--- src/rtl/dtw_pkg.sv ---
// Shared definitions for the DTW systolic-array controller: select encodings and FSM states.
package dtw_pkg;

  typedef enum logic [1:0] {
    StIdle,
    StLoad,
    StRun,
    StFin
  } dtw_state_e;

  localparam logic [1:0] SelHold = 2'b00;
  localparam logic [1:0] SelExt  = 2'b01;
  localparam logic [1:0] SelNbr  = 2'b10;
  localparam logic [1:0] SelClr  = 2'b11;

endpackage

--- src/rtl/dtw_ctrl.sv ---
// Tile sequencer for an N_PE-wide DTW systolic array: loads T rows per tile, then streams R.
// Optional busy/stall performance counters are enabled with DTW_CTRL_PERF_EN.
module dtw_ctrl
  import dtw_pkg::*;
#(
  parameter int unsigned N_PE = 6,
  parameter int unsigned DW   = 30,
  parameter int unsigned LW   = 12
) (
  input  logic                clk,
  input  logic                rst,
  input  logic                start,
  input  logic [LW-1:0]       t_len,
  input  logic [LW-1:0]       r_len,
  input  logic [DW-1:0]       t_data,
  input  logic                t_valid,
  output logic                t_ready,
  input  logic [DW-1:0]       r_data,
  input  logic                r_valid,
  output logic                r_ready,
  output logic                sa_ena,
  output logic [DW-1:0]       sa_T,
  output logic [DW-1:0]       sa_R,
  output logic [2*N_PE-1:0]   sa_tsrc,
  output logic [2*N_PE-1:0]   sa_rsrc,
  output logic [N_PE-1:0]     pe_active,
  output logic [LW-1:0]       row_base,
  output logic [LW-1:0]       col_idx,
  output logic                busy,
  output logic                done
`ifdef DTW_CTRL_PERF_EN
  ,
  output logic [31:0]         perf_cyc,
  output logic [31:0]         perf_stall
`endif
);

  // One extra index bit so row_base + N_PE and the skew-tail count never wrap.
  localparam int unsigned IW = LW + 1;
  localparam logic [IW-1:0] NPe = IW'(N_PE);

  dtw_state_e    state_q;
  logic [IW-1:0] t_len_q, r_len_q, row_base_q, slot_q, c_q;
  logic [IW-1:0] slot_row, c_last, next_base;
  logic          slot_real, in_body;

  always_comb begin
    slot_row  = row_base_q + slot_q;
    slot_real = slot_row < t_len_q;
    c_last    = r_len_q + NPe - IW'(2);
    in_body   = c_q < r_len_q;
    next_base = row_base_q + NPe;
  end

  always_comb begin
    t_ready   = 1'b0;
    r_ready   = 1'b0;
    sa_ena    = 1'b0;
    sa_T      = '0;
    sa_R      = '0;
    sa_tsrc   = '0;
    sa_rsrc   = '0;
    pe_active = '0;
    col_idx   = '0;
    unique case (state_q)
      StLoad: begin
        for (int k = 0; k < int'(N_PE); k++) begin
          if (slot_q == IW'(k)) begin
            sa_tsrc[2*(int'(N_PE)-1-k) +: 2] = slot_real ? (t_valid ? SelExt : SelHold) : SelClr;
          end
        end
        if (slot_real) begin
          t_ready = 1'b1;
          sa_ena  = t_valid;
          sa_T    = t_valid ? t_data : '0;
        end else begin
          sa_ena = 1'b1;
        end
      end
      StRun: begin
        for (int k = 0; k < int'(N_PE); k++) begin
          sa_rsrc[2*(int'(N_PE)-1-k) +: 2] = (k == 0) ? (in_body ? SelExt : SelClr) : SelNbr;
        end
        if (in_body) begin
          r_ready = 1'b1;
          col_idx = c_q[LW-1:0];
          sa_ena  = r_valid;
          sa_R    = r_data;
        end else begin
          sa_ena = 1'b1;
        end
        // PE k sees column c-k of its row; inactive before the wavefront, after it, or on padding.
        for (int k = 0; k < int'(N_PE); k++) begin
          pe_active[k] = sa_ena && (c_q >= IW'(k)) && (c_q < IW'(k) + r_len_q) &&
                         ((row_base_q + IW'(k)) < t_len_q);
        end
      end
      default: ;
    endcase
  end

  always_ff @(posedge clk or posedge rst) begin
    if (rst) begin
      state_q    <= StIdle;
      t_len_q    <= '0;
      r_len_q    <= '0;
      row_base_q <= '0;
      slot_q     <= '0;
      c_q        <= '0;
    end else begin
      unique case (state_q)
        StIdle: begin
          if (start) begin
            t_len_q    <= {1'b0, t_len};
            r_len_q    <= {1'b0, r_len};
            row_base_q <= '0;
            slot_q     <= '0;
            c_q        <= '0;
            state_q    <= ((t_len == '0) || (r_len == '0)) ? StFin : StLoad;
          end
        end
        StLoad: begin
          if (sa_ena) begin
            if (slot_q == NPe - IW'(1)) begin
              slot_q  <= '0;
              c_q     <= '0;
              state_q <= StRun;
            end else begin
              slot_q <= slot_q + IW'(1);
            end
          end
        end
        StRun: begin
          if (sa_ena) begin
            if (c_q == c_last) begin
              c_q        <= '0;
              row_base_q <= next_base;
              state_q    <= (next_base < t_len_q) ? StLoad : StFin;
            end else begin
              c_q <= c_q + IW'(1);
            end
          end
        end
        StFin: begin
          row_base_q <= '0;
          state_q    <= StIdle;
        end
        default: state_q <= StIdle;
      endcase
    end
  end

  assign row_base = row_base_q[LW-1:0];
  assign busy     = (state_q != StIdle);
  assign done     = (state_q == StFin);

`ifdef DTW_CTRL_PERF_EN
  logic [31:0] perf_cyc_q, perf_stall_q;

  always_ff @(posedge clk or posedge rst) begin
    if (rst) begin
      perf_cyc_q   <= '0;
      perf_stall_q <= '0;
    end else if (state_q == StIdle) begin
      if (start) begin
        perf_cyc_q   <= '0;
        perf_stall_q <= '0;
      end
    end else begin
      if (perf_cyc_q != '1) perf_cyc_q <= perf_cyc_q + 32'd1;
      if ((state_q == StRun) && !sa_ena && (perf_stall_q != '1)) begin
        perf_stall_q <= perf_stall_q + 32'd1;
      end
    end
  end

  assign perf_cyc   = perf_cyc_q;
  assign perf_stall = perf_stall_q;
`endif

endmodule
--- config.mk ---
export PLATFORM = ihp-sg13g2
export DESIGN_NAME = dtw_ctrl
export DESIGN_NICKNAME = d
export VERILOG_FILES = /design/src/rtl/dtw_pkg.sv /design/src/rtl/dtw_ctrl.sv
export SDC_FILE = /design/constraint.sdc
export NUM_CORES = 1
export LEC_CHECK = 0
export BUFFER_PORTS_ARGS = -buffer_cell sg13g2_buf_4
export CELL_PAD_IN_SITES_DETAIL_PLACEMENT = 2
export CELL_PAD_IN_SITES_GLOBAL_PLACEMENT = 2
export CORE_MARGIN = 24
export CORE_UTILIZATION = 34
export DETAILED_ROUTE_END_ITERATION = 10
export PLACE_DENSITY_LB_ADDON = 0.1
export SLEW_MARGIN = 25
export SYNTH_ARGS = -nofsm -noshare
export SYNTH_HDL_FRONTEND = slang
export SYNTH_SLANG_ARGS = --single-unit
--- constraint.sdc ---
create_clock -name clk -period 2.9 [get_ports clk]
set_input_delay 0.435 -clock clk [delete_from_list [all_inputs] [get_ports clk]]
set_output_delay 0.435 -clock clk [all_outputs]
set_load 0.005 [all_outputs]
Yosys cells after proc, flatten, opt, wreduce, memory -nomap -nowiden

Index checks and enable logic that the tools add are counted.

Flip-flop bits (word level): 65
Bits of input ports: 89
Output and inout port bits: 119

Add/subtract/negate cells: 16
$lt $le $gt $ge: 19
Equality and inequality tests: 14
Multiplexer cells: 47
Reduce and logical (&&, ||, !) cells: 31

Operators with widths:

| kind                    | count |
|---|---|
| $mux W30                | 5 |
| $lt A13 B12 Y1          | 9 |
| $mux W13                | 9 |
| $pmux W13 S3            | 2 |
| $lt A13 B13 Y1          | 5 |
| $mux W12                | 4 |
| $add A13 B1 Y13 const B | 3 |
| $add A13 B3 Y13 const B | 3 |
| $mux W2                 | 15 |
| $add A13 B2 Y13 const B | 2 |
| $add A2 B12 Y13 const A | 2 |
| $add A3 B12 Y13 const A | 2 |
| $eq A13 B2 Y1 const B   | 2 |
| $eq A13 B3 Y1 const B   | 2 |
| $ge A13 B2 Y1 const B   | 2 |
| $ge A13 B3 Y1 const B   | 2 |
| $pmux W13 S2            | 1 |
| $logic_not A12 Y1       | 2 |
| $logic_and A1 B1 Y1     | 17 |
| $add A1 B12 Y13 const A | 1 |
| $add A12 B3 Y13 const B | 1 |
| $add A13 B13 Y13        | 1 |
| $eq A13 B1 Y1 const B   | 1 |
| $eq A13 B13 Y1          | 1 |
| other kinds (18)        | 33 |

Logic depth before layout (Yosys ltp)

Gate-level depths: netlist of the first run.

Word-level depth: 7
Depth in mapped cells: 17
Mapped depth without buffers: 13

Least setup slack after synthesis of the first run

No wires, ideal clock.

Path kind: reg2out
Start point: reg slot_q[1]
End point: out sa_T[0]
Arrival: 2067 ps
Required time: 2465 ps
Path slack: 398 ps
Stages on the path, launching flop included: 18
Cell sequence: dfrbpq_1 > buf_16 > nand2_2 > a221oi_1 > nor3_2 > a221oi_1 > a221oi_1 > buf_4 > or3_1 > nand4_1 > a221oi_1 > or4_1 > buf_4 > nor3_2 > o21ai_1 > buf_4 > buf_16 > nor3_2

Word-level cells in the longest chain between the ends: 4

Ends and longest elaborated chain:

| what                   | line            | text |
|---|---|---|
| start, declared        | dtw_ctrl.sv:43  | `logic [IW-1:0] t_len_q, r_len_q, row_base_q, slot_q, c_q;` |
| start signal, assigned | dtw_ctrl.sv:129 | `slot_q <= slot_q + IW'(1);` |
| $add A13 B13 Y13       | dtw_ctrl.sv:48  | `slot_row = row_base_q + slot_q;` |
| $lt A13 B12 Y1         | dtw_ctrl.sv:49  | `slot_real = slot_row < t_len_q;` |
| $mux W30               | dtw_ctrl.sv:72  | `if (slot_real) begin` |
| $mux W30               | dtw_ctrl.sv:65  | `unique case (state_q)` |
| end, declared          | dtw_ctrl.sv:22  | `output logic [DW-1:0] sa_T,` |

Every way passes these cells.

Worst setup path in the final report of the first run

Start point: reg slot_q[4]
End point: out sa_T[9]

The elaborated chain is that of the path after synthesis.

==> results of run 1 <==
cell usage in the layout, fill, tap and decap left out, drive strengths merged:
cell      n
a21o     41
nand3    83
nor3     65
tielo     6
nand3b    8
and2     81
or4       8
mux2     13
nor4     27
inv     111
nor2    145
nor2b    21
nand4    29
buf     513
xor2     13
and3      8
o21ai   177
or3      17
xnor2    49
a221oi   37
nand2b   25
a22oi    49
or2      25
nand2   147
a21oi   109
and4      3
dfrbpq   64
what timing repair did:
item                                    4_1_cts  5_1_grt
endpoints found under the setup margin       92      118
setup buffers                                88       48
pin swaps                                    67       79
resized for setup                           103      104
endpoints found under the hold margin         0        0
flip-flops by register name, indices dropped and copies added, names as in the netlist:
signal	count
c_q	13
r_len_q	12
row_base_q	12
slot_q	13
state_q	2
t_len_q	12
stage by stage:
stage,setup WS (ps),setup TNS [ps]
after global routing,-485,-27660
after global placement,47.8,0
after CTS,-185,-7310
after floorplan,398,0
after detailed placement,-89.6,-1170
final,-315,-11470
worst min path at each step:
stage | endpoint | cells past startpoint | start
5_1_grt | t_len_q[6]$_DFFE_PP0P_ | 3 | t_len[6]
2_1_floorplan | row_base_q[12]$_DFFE_PP0P_ | 2 | row_base_q[12]$_DFFE_PP0P_
4_1_cts | r_len_q[7]$_DFFE_PP0P_ | 3 | r_len[7]
3_5_place_dp | row_base_q[12]$_DFFE_PP0P_ | 2 | row_base_q[12]$_DFFE_PP0P_
3_3_place_gp | row_base_q[12]$_DFFE_PP0P_ | 2 | row_base_q[12]$_DFFE_PP0P_
6_report | r_len_q[9]$_DFFE_PP0P_ | 3 | r_len[9]
cells by family (layout without fill, tap and decap cells):
group / count (synthesis) / count (layout) / share of synthesized area
compound gates: 413 / 413 / 0.247
xor+xnor: 62 / 62 / 0.0529
buf+inv: 288 / 624 / 0.133
flops: 64 / 64 / 0.184
mux: 13 / 13 / 0.0139
other cells: 1 / 6 / 0.000427
simple gates: 692 / 692 / 0.369
worst reg2reg max path, delay by kind of cell (launching register included):
family / cells / stage delay (ps)
buffers and inverters: 10 / 980
AND/OR/NAND/NOR: 6 / 630
AO/OA/AOI/OAI: 6 / 790
flip-flops: 1 / 210
layout make-up:
class                      count  share of cell area
inverter                     111              0.0272
clock buffer                  17              0.0331
multi-input combinational   1180               0.525
tie                            6             0.00192
timing repair buffer         496               0.274
sequential                    64               0.139
synthesized netlist by cell type (27+ instances only):
master    instances
o21ai_1         177
xnor2_1          49
a21oi_1         106
a21o_1           40
a22oi_1          49
nor4_1           27
nand4_1          29
nor3_2           31
nor3_1           34
dfrbpq_1         64
inv_1           110
a221oi_1         37
nor2_1          144
and2_1           81
buf_1           138
nand2_1         144
nand3_1          83
power by group through the flow:
| stage | clock [mW] | combinational [mW] | sequential, mW |
|---|---|---|---|
| floorplan | 0 | 2.79 | 1.60 |
| global placement | 0 | 3.67 | 1.77 |
| detailed placement | 0 | 3.77 | 1.79 |
| CTS | 1.21 | 4.12 | 1.79 |
| global route | 1.25 | 4.80 | 1.83 |
| finish | 1.20 | 4.38 | 1.79 |
routing by layer:
metal,part of all wire,vias to the layer above
Metal4,0.018,0
Metal2,0.48,5756
Metal1,-,5955
Metal5,0,-
Metal3,0.50,200
==> flow_summary.json, run 1 <==
{
  "dr_wl_metal3_um": 32800,
  "placedInstanceArea_sq_um": 19800,
  "finish.net_count": 1965,
  "fin_cells": 1874,
  "cpMaxStageDelayCell": "or4_1",
  "clock_path_buffers": 2,
  "gp_congestion": 0.595,
  "power.total_mw": 7.38,
  "ys_warn_count": 1,
  "drc_errors": 0,
  "synthCells": 1533,
  "whs_ps": 298,
  "layout-drive-gt1-share": 0.217,
  "violations": "max-fanout violations, negative setup slack",
  "path_max_fanout": 7,
  "seq_area_frac_synth": 0.184,
  "dieWidth_um": 272,
  "crit_start": "slot_q[4]$_DFFE_PP0P_",
  "nWellTaps": 0,
  "slew_headroom": 0.869,
  "p_sw_mw": 3.22,
  "p_leak_nw": 1760,
  "drt-initial-drc-count": 685,
  "vias": 11900,
  "clock_sinks": 64,
  "p_comb_frac": 0.594,
  "fin_crit_sh": 1.11,
  "n_antenna_cell": 0,
  "yosys.area.top_type_share": 0.184,
  "synthFlopType": "dfrbpq_1",
  "hold_viol_final": 0,
  "postCtsHoldBufs": 0,
  "die_area_sq_um": 73800,
  "start_util": 0.347,
  "synth_area_leaders": "dfrbpq_1 (18%), o21ai_1 (9.4%), nand2_1 (6.1%)",
  "intPower_mw": 4.16,
  "port_buffers": 201,
  "hpwl_um": 51200,
  "tightest_slew_ps": 328,
  "seq_power_share": 0.243,
  "maxCapViolCount": 0,
  "slew_viol_final": 0,
  "max_freq_mhz": 311,
  "gr-usage-metal4": 0.00105,
  "r2r_end": "slot_q[3]$_DFFE_PP0P_",
  "cts_made_buffers": 17,
  "crit_family": "simple AND/OR/NAND/NOR gates",
  "drt-metal2-wl_um": 31100,
  "firstDrtPassIters": 5,
  "reg2regPathDepth": 22,
  "die_y_um": 272,
  "criticalPathCategory": "flip-flop to output port",
  "cp_common_cell": "buf_8",
  "p_sw_frac": 0.436,
  "required_ps": 2470,
  "avgSynthCellArea_sq_um": 11.1,
  "r2r_start": "slot_q[4]$_DFFE_PP0P_",
  "via_per_inst": 6.36,
  "rsz0062_at_grt": "true",
  "io_pins": 208,
  "grt_use_metal3": 0.203,
  "antenna_found_initial": 0,
  "multiInputGateArea_sq_um": 11900,
  "regToRegSetupSlack_ps": 160,
  "clkPwrFrac": 0.163,
  "grt_util_all_layers": 0.113,
  "place_inst": 1747,
  "coreArea_sq_um": 49000,
  "final_core_util": 0.462,
  "end_kind": "output port",
  "clock_latency_ps": 300,
  "postRouteAntennaNets": 0,
  "synth_seq_cells": 64,
  "fin_crit_ps": 3210,
  "finalSetupViolCount": 53,
  "setup_ws_ps": -315,
  "dr_wl_metal4_um": 1140,
  "totalWireLength_um": 65100,
  "postLayoutCellArea_sq_um": 22600,
  "avgRoutedWirePerCell_um": 34.7,
  "cp_cell_sequence": "buf_8, nand2_2, a221oi_1, buf_1, or3_1, a21o_1, a221oi_1, buf_1, or3_1, nand2_1, a22oi_1, or4_1, nor3_2, o21ai_1, buf_8, buf_8, nor3_2, buf_4",
  "syn_area_sq_um": 17000,
  "cts_tree": "done",
  "hold_class": "input port to flip-flop",
  "crit_end": "sa_T[9]",
  "grt_pass1_vias": 12800,
  "cp.depth": 18,
  "critPathArrivalTime_ps": 2780,
  "seq_area_sq_um": 3160,
  "finClkSkew_ps": 11.9,
  "cts_root_buf": "buf_8",
  "grt.busiest_layer": "Metal2",
  "drv_fanout": 1,
  "cpPeakStageDelay_ps": 290,
  "grt_remaining_overflow": 0,
  "grt_pass1_wl_um": 95800,
  "metal2_usage": 0.250,
  "yosysTopAreaCell": "dfrbpq_1",
  "run_status": "finished with violations",
  "power_density_nw_per_um2": 326,
  "critPathBufInv": 6,
  "fill_cells": 3429,
  "synth_cell_types": 37,
  "grt_start_max_net_pins": 17,
  "core.rowCount": 58,
  "htreeDepth": 4,
  "critPathLaunchType": "flip-flop",
  "syn2layout_area_growth_pct": 33.1,
  "vdd_drop_max_mv": 13.3,
  "cts.reportedPaths.clkPinSlew_ps": 30
}
Power figures use the tool's default switching activity.
==> inputs of run 2 (changes only) <==
--- a/config.mk
+++ b/config.mk
@@ -6,10 +6,11 @@
 export NUM_CORES = 1
 export LEC_CHECK = 0
 export BUFFER_PORTS_ARGS = -buffer_cell sg13g2_buf_4
-export CELL_PAD_IN_SITES_DETAIL_PLACEMENT = 2
-export CELL_PAD_IN_SITES_GLOBAL_PLACEMENT = 2
+export CELL_PAD_IN_SITES_DETAIL_PLACEMENT = 1
+export CELL_PAD_IN_SITES_GLOBAL_PLACEMENT = 1
 export CORE_MARGIN = 24
-export CORE_UTILIZATION = 34
+export CORE_UTILIZATION = 43
+export CTS_CLUSTER_DIAMETER = 150
 export DETAILED_ROUTE_END_ITERATION = 10
 export PLACE_DENSITY_LB_ADDON = 0.1
 export SLEW_MARGIN = 25
==> run 2 against run 1 <==
Compared with the run above: clock skew up 6.7 ps; the run still ends with max-fanout violations, negative setup slack unresolved; critical path depth down 1; clock-buffer cell count unchanged; fmax down 3.2%; via count up 0.79%; sequential share of layout area up 0.24 points; register-to-register slack worse by 60 ps; worst setup slack worse by 110 ps; final cell count down 1.3%; flip-flop and latch count unchanged; design area down 1.6%; routed wire length down 8.0%.
==> flow_summary.json, run 2 (same netlist as run 1, synthesis figures left out) <==
{
  "run_status": "finished with violations",
  "violations": "max-fanout violations, negative setup slack",
  "dieWidth_um": 247,
  "cts_tree": "done",
  "p_sw_mw": 3.14,
  "fin_crit_sh": 1.14,
  "p_sw_frac": 0.430,
  "fin_tns_setup_ps": -14450,
  "clock_latency_ps": 310,
  "cts_made_buffers": 17,
  "largestRegisters": "c_q x13, slot_q x13",
  "clock_path_buffers": 2,
  "critPathLaunchType": "flip-flop",
  "nWellTaps": 0,
  "slew_headroom": 0.833,
  "clkPwrFrac": 0.165,
  "die_area_sq_um": 61000,
  "final_cell_mix": "buf_1 (206), buf_4 (189), o21ai_1 (177)",
  "drc_errors": 0,
  "port_buffers": 201,
  "grt_util_all_layers": 0.122,
  "drt-initial-drc-count": 791,
  "criticalPathCategory": "flip-flop to output port",
  "cts_root_buf": "buf_8",
  "grt_start_max_net_pins": 17,
  "intPower_mw": 4.15,
  "htreeDepth": 4,
  "grt_pass1_vias": 12200,
  "whs_ps": 283,
  "cts.reportedPaths.clkPinSlew_ps": 30,
  "avgRoutedWirePerCell_um": 32.4,
  "power_density_nw_per_um2": 327,
  "setup_ws_ps": -420,
  "coreArea_sq_um": 38300,
  "layout-drive-gt1-share": 0.210,
  "antenna_found_initial": 0,
  "hold_class": "input port to flip-flop",
  "holdPathStages": 3,
  "max_freq_mhz": 301,
  "n_antenna_cell": 0,
  "start_util": 0.444,
  "reg2regPathDepth": 19,
  "drv_fanout": 1,
  "vdd_drop_max_mv": 12.4,
  "seq_power_share": 0.248,
  "finish.net_count": 1941,
  "path_max_fanout": 8,
  "fin_crit_ps": 3320,
  "syn2layout_area_growth_pct": 31.0,
  "slew_viol_final": 0,
  "tightest_slew_ps": 418,
  "finClkSkew_ps": 18.6,
  "end_kind": "output port",
  "maxCapViolCount": 0,
  "rsz0062_at_grt": "true",
  "grt_remaining_overflow": 0,
  "postCtsHoldBufs": 0,
  "p_leak_nw": 962,
  "via_per_inst": 6.49,
  "grt_pass1_wl_um": 87400,
  "critPathArrivalTime_ps": 2890,
  "clock_sinks": 64,
  "gp_congestion": 0.613,
  "vias": 12000,
  "io_pins": 208,
  "core.rowCount": 51,
  "die_y_um": 247,
  "dr_wl_metal4_um": 2200,
  "totalWireLength_um": 59900,
  "fill_cells": 2876,
  "required_ps": 2470,
  "hold_viol_final": 0,
  "p_comb_frac": 0.587,
  "drt-metal2-wl_um": 27500,
  "finalSetupViolCount": 47,
  "firstDrtPassIters": 5,
  "hpwl_um": 45900,
  "postRouteAntennaNets": 0,
  "dr_wl_metal3_um": 30100,
  "final_common_cell": "buf_1"
}
[run 2: cell type report]
type	instances	area, sq um	area share
Multi-Input combinational cell	1180	11900	0.532
Tie cell	6	43.5	0.00195
Inverter	111	613	0.0275
Sequential cell	64	3160	0.142
Clock buffer	17	749	0.0336
Timing Repair Buffer	472	5860	0.263
[run 2: repair_timing]
item	4_1_cts	5_1_grt
setup endpoints to repair	92	116
setup buffers	62	52
pin swaps	49	87
gates resized for setup	81	99
[run 2: worst max-delay path, stage by stage (launching register included)]
cell	delay, ps
dfrbpq_2	210
buf_1	90
a22oi_1	130
o21ai_1	190
nand3_1	160
and3_1	140
a22oi_1	130
o21ai_1	90
a221oi_1	220
a221oi_1	130
or4_1	270
nor3_2	100
o21ai_1	180
buf_8	140
buf_16	80
buf_16	70
nor3_2	110
buf_4	120
[run 2: final timing paths]
path,end,slack (ps),start
worst max-delay path,sa_T[8],-420,slot_q[2]$_DFFE_PP0P_
worst min-delay path,r_len_q[6]$_DFFE_PP0P_,280,r_len[6]
worst max register to register,slot_q[4]$_DFFE_PP0P_,100,slot_q[2]$_DFFE_PP0P_
worst min register to register,row_base_q[12]$_DFFE_PP0P_,370,row_base_q[12]$_DFFE_PP0P_
max in group asynchronous,r_len_q[11]$_DFFE_PP0P_,1820,rst
min in group asynchronous,c_q[0]$_DFFE_PP0P_,480,rst
[run 2: power groups by stage]
stage / registers [mW] / clock network (mW) / logic [mW]
after CTS: 1.80 / 1.21 / 3.90
after floorplan: 1.60 / 0 / 2.79
after detailed placement: 1.80 / 0 / 3.63
after global routing: 1.83 / 1.26 / 4.67
final: 1.81 / 1.20 / 4.28
after global placement: 1.78 / 0 / 3.53
[run 2: per-layer routing]
metal / part of all wire / track usage / vias to the layer above
Metal1: - / - / 5901
Metal2: 0.46 / 0.264 / 5758
Metal3: 0.50 / 0.224 / 341
Metal4: 0.037 / 0.00507 / 5
Metal5: 0.00040 / 0 / -
[run 2: stage by stage]
stage	utilization	instance area (sq um)	instances	setup slack, ps	total power, mW
2_1_floorplan	-	17000	1538	398	4.38
3_3_place_gp	0.512	19600	1730	-14.1	5.31
3_5_place_dp	0.512	19600	1730	-115	5.43
4_1_cts	0.554	21200	1808	-255	6.91
5_1_grt	0.582	22300	1850	-554	7.77
6_report	0.582	22300	1850	-420	7.29
==> inputs of run 3 (changes only) <==
--- a/config.mk
+++ b/config.mk
@@ -9,7 +9,8 @@
 export CELL_PAD_IN_SITES_DETAIL_PLACEMENT = 1
 export CELL_PAD_IN_SITES_GLOBAL_PLACEMENT = 1
 export CORE_MARGIN = 24
-export CORE_UTILIZATION = 43
+export CORE_UTILIZATION = 44
+export CTS_BUF_LIST = sg13g2_buf_4
 export CTS_CLUSTER_DIAMETER = 150
 export DETAILED_ROUTE_END_ITERATION = 10
 export PLACE_DENSITY_LB_ADDON = 0.1
==> run 3 against run 2 <==
Compared with the run above: the flow still finishes with violations (max-fanout violations, negative setup slack); sequential power hardly changed; critical endpoint is now sa_T[28]; critical path depth is 1 lower; total power is 13% lower; critical path type unchanged.
==> flow_summary.json, run 3 (same netlist as run 1, synthesis figures left out) <==
{
  "start_util": 0.449,
  "dr_wl_metal3_um": 29300,
  "totalWireLength_um": 56800,
  "highest_layer": "Metal5",
  "maxCapViolCount": 0,
  "final_cell_mix": "buf_4 (201), o21ai_1 (177), buf_1 (172)",
  "vdd_drop_max_mv": 6.96,
  "postLayoutCellArea_sq_um": 21400,
  "slew_viol_final": 0,
  "postCtsHoldBufs": 0,
  "reg2regPathDepth": 15,
  "end_kind": "output port",
  "die_area_sq_um": 59800,
  "setup_ws_ps": -279,
  "core.rowCount": 51,
  "clock_sinks": 64,
  "slew_headroom": 0.845,
  "via_per_inst": 6.40,
  "grt_start_max_net_pins": 17,
  "required_ps": 2470,
  "hold_viol_final": 0,
  "vias": 11600,
  "p_leak_nw": 970,
  "nWellTaps": 0,
  "crit_start": "row_base_q[1]$_DFFE_PP0P_",
  "die_y_um": 245,
  "finalSetupViolCount": 45,
  "cts_root_buf": "buf_4",
  "dp_slack_ps": -140,
  "gp_congestion": 0.602,
  "antenna_found_initial": 0,
  "port_buffers": 201,
  "grt_pass1_vias": 12100,
  "finish.net_count": 1898,
  "critPathArrivalTime_ps": 2740,
  "tightest_slew_ps": 389,
  "criticalPathCategory": "flip-flop to output port",
  "io_pins": 208,
  "drv_fanout": 1,
  "hold_class": "input port to flip-flop",
  "layout-drive-gt1-share": 0.207,
  "max_freq_mhz": 315,
  "hpwl_um": 45200,
  "violations": "max-fanout violations, negative setup slack",
  "dr_wl_metal4_um": 1410,
  "cts_made_buffers": 17,
  "firstDrtPassIters": 5,
  "cts_tree": "done",
  "finClkSkew_ps": 13.2,
  "postRouteAntennaNets": 0,
  "grt_util_all_layers": 0.121,
  "fin_crit_sh": 1.10,
  "grt_remaining_overflow": 0,
  "fin_crit_ps": 3180,
  "run_status": "finished with violations",
  "path_max_fanout": 6,
  "drt-initial-drc-count": 719,
  "htreeDepth": 4,
  "clock_path_buffers": 2,
  "drt-metal2-wl_um": 26100,
  "whs_ps": 289,
  "n_antenna_cell": 0,
  "power_density_nw_per_um2": 299,
  "clock_latency_ps": 310,
  "r2r_end": "slot_q[4]$_DFFE_PP0P_",
  "cts.reportedPaths.clkPinSlew_ps": 50,
  "r2r_start": "row_base_q[1]$_DFFE_PP0P_",
  "holdPathStages": 3,
  "regToRegSetupSlack_ps": 270,
  "drc_errors": 0,
  "placedInstanceArea_sq_um": 19600,
  "grt_pass1_wl_um": 84100,
  "dieWidth_um": 245,
  "syn2layout_area_growth_pct": 25.5,
  "critPathLaunchType": "flip-flop",
  "rsz0062_at_grt": "true",
  "coreArea_sq_um": 37800,
  "hp-start": "t_len[7]",
  "largestRegisters": "c_q x13, slot_q x13",
  "final_common_cell": "buf_4",
  "avgRoutedWirePerCell_um": 31.4,
  "hold_end": "t_len_q[7]$_DFFE_PP0P_"
}
-- run 3: worst max-delay path: stages, from the launching register on --
cell	delay (ps)
dfrbpq_2	210
nand2_2	60
a221oi_1	230
nor3_2	100
buf_2	110
o21ai_1	110
xnor2_1	120
a22oi_1	100
a221oi_1	220
a221oi_1	140
or4_1	300
nor3_2	120
o21ai_1	170
buf_8	140
buf_16	80
nor3_2	100
buf_4	120
-- run 3: what timing repair did --
action                                  in CTS  in global routing
setup buffers                               29                 35
pin swaps                                   34                 67
endpoints found under the setup margin      90                 92
gates resized for setup                     68                 95
-- run 3: how the worst max path moves through the flow --
stage / endpoint / slack [ps] / cells past startpoint
2_1_floorplan: sa_T[0] / 400 / 17
3_3_place_gp: sa_T[18] / -20 / 15
3_5_place_dp: sa_T[12] / -140 / 15
4_1_cts: sa_T[3] / -190 / 16
5_1_grt: sa_T[28] / -510 / 16
6_report: sa_T[28] / -280 / 16
-- run 3: layout make-up --
| cell class | instances | area (sq um) |
|---|---|---|
| fillers | 2902 | 16500 |
| flip-flops and latches | 64 | 3160 |
| multi-input cells | 1180 | 11800 |
| clock buffers | 17 | 247 |
| tie cells | 6 | 43.5 |
| inverters | 111 | 615 |
| repair buffers | 429 | 5470 |
-- run 3: metrics by stage --
| step | utilization | cells | total power [mW] | setup TNS [ps] |
|---|---|---|---|---|
| after CTS | 0.539 | 1775 | 6.06 | -6110 |
| after global placement | 0.517 | 1729 | 5.27 | -155 |
| final | 0.564 | 1807 | 6.38 | -9300 |
| after detailed placement | 0.517 | 1729 | 5.37 | -2380 |
| after global routing | 0.564 | 1807 | 6.84 | -24890 |
| after floorplan | - | 1538 | 4.38 | 0 |
-- run 3: power by group --
group / switching (mW) / internal, mW / total, mW
Sequential: 0.264 / 1.54 / 1.81
Clock: 0.259 / 0.213 / 0.473
Combinational: 2.41 / 1.68 / 4.10
-- run 3: routing by layer --
metal,up-vias,GRT usage
Metal4,4,0.000513
Metal2,5483,0.260
Metal1,5824,-
Metal3,257,0.225
Metal5,-,0
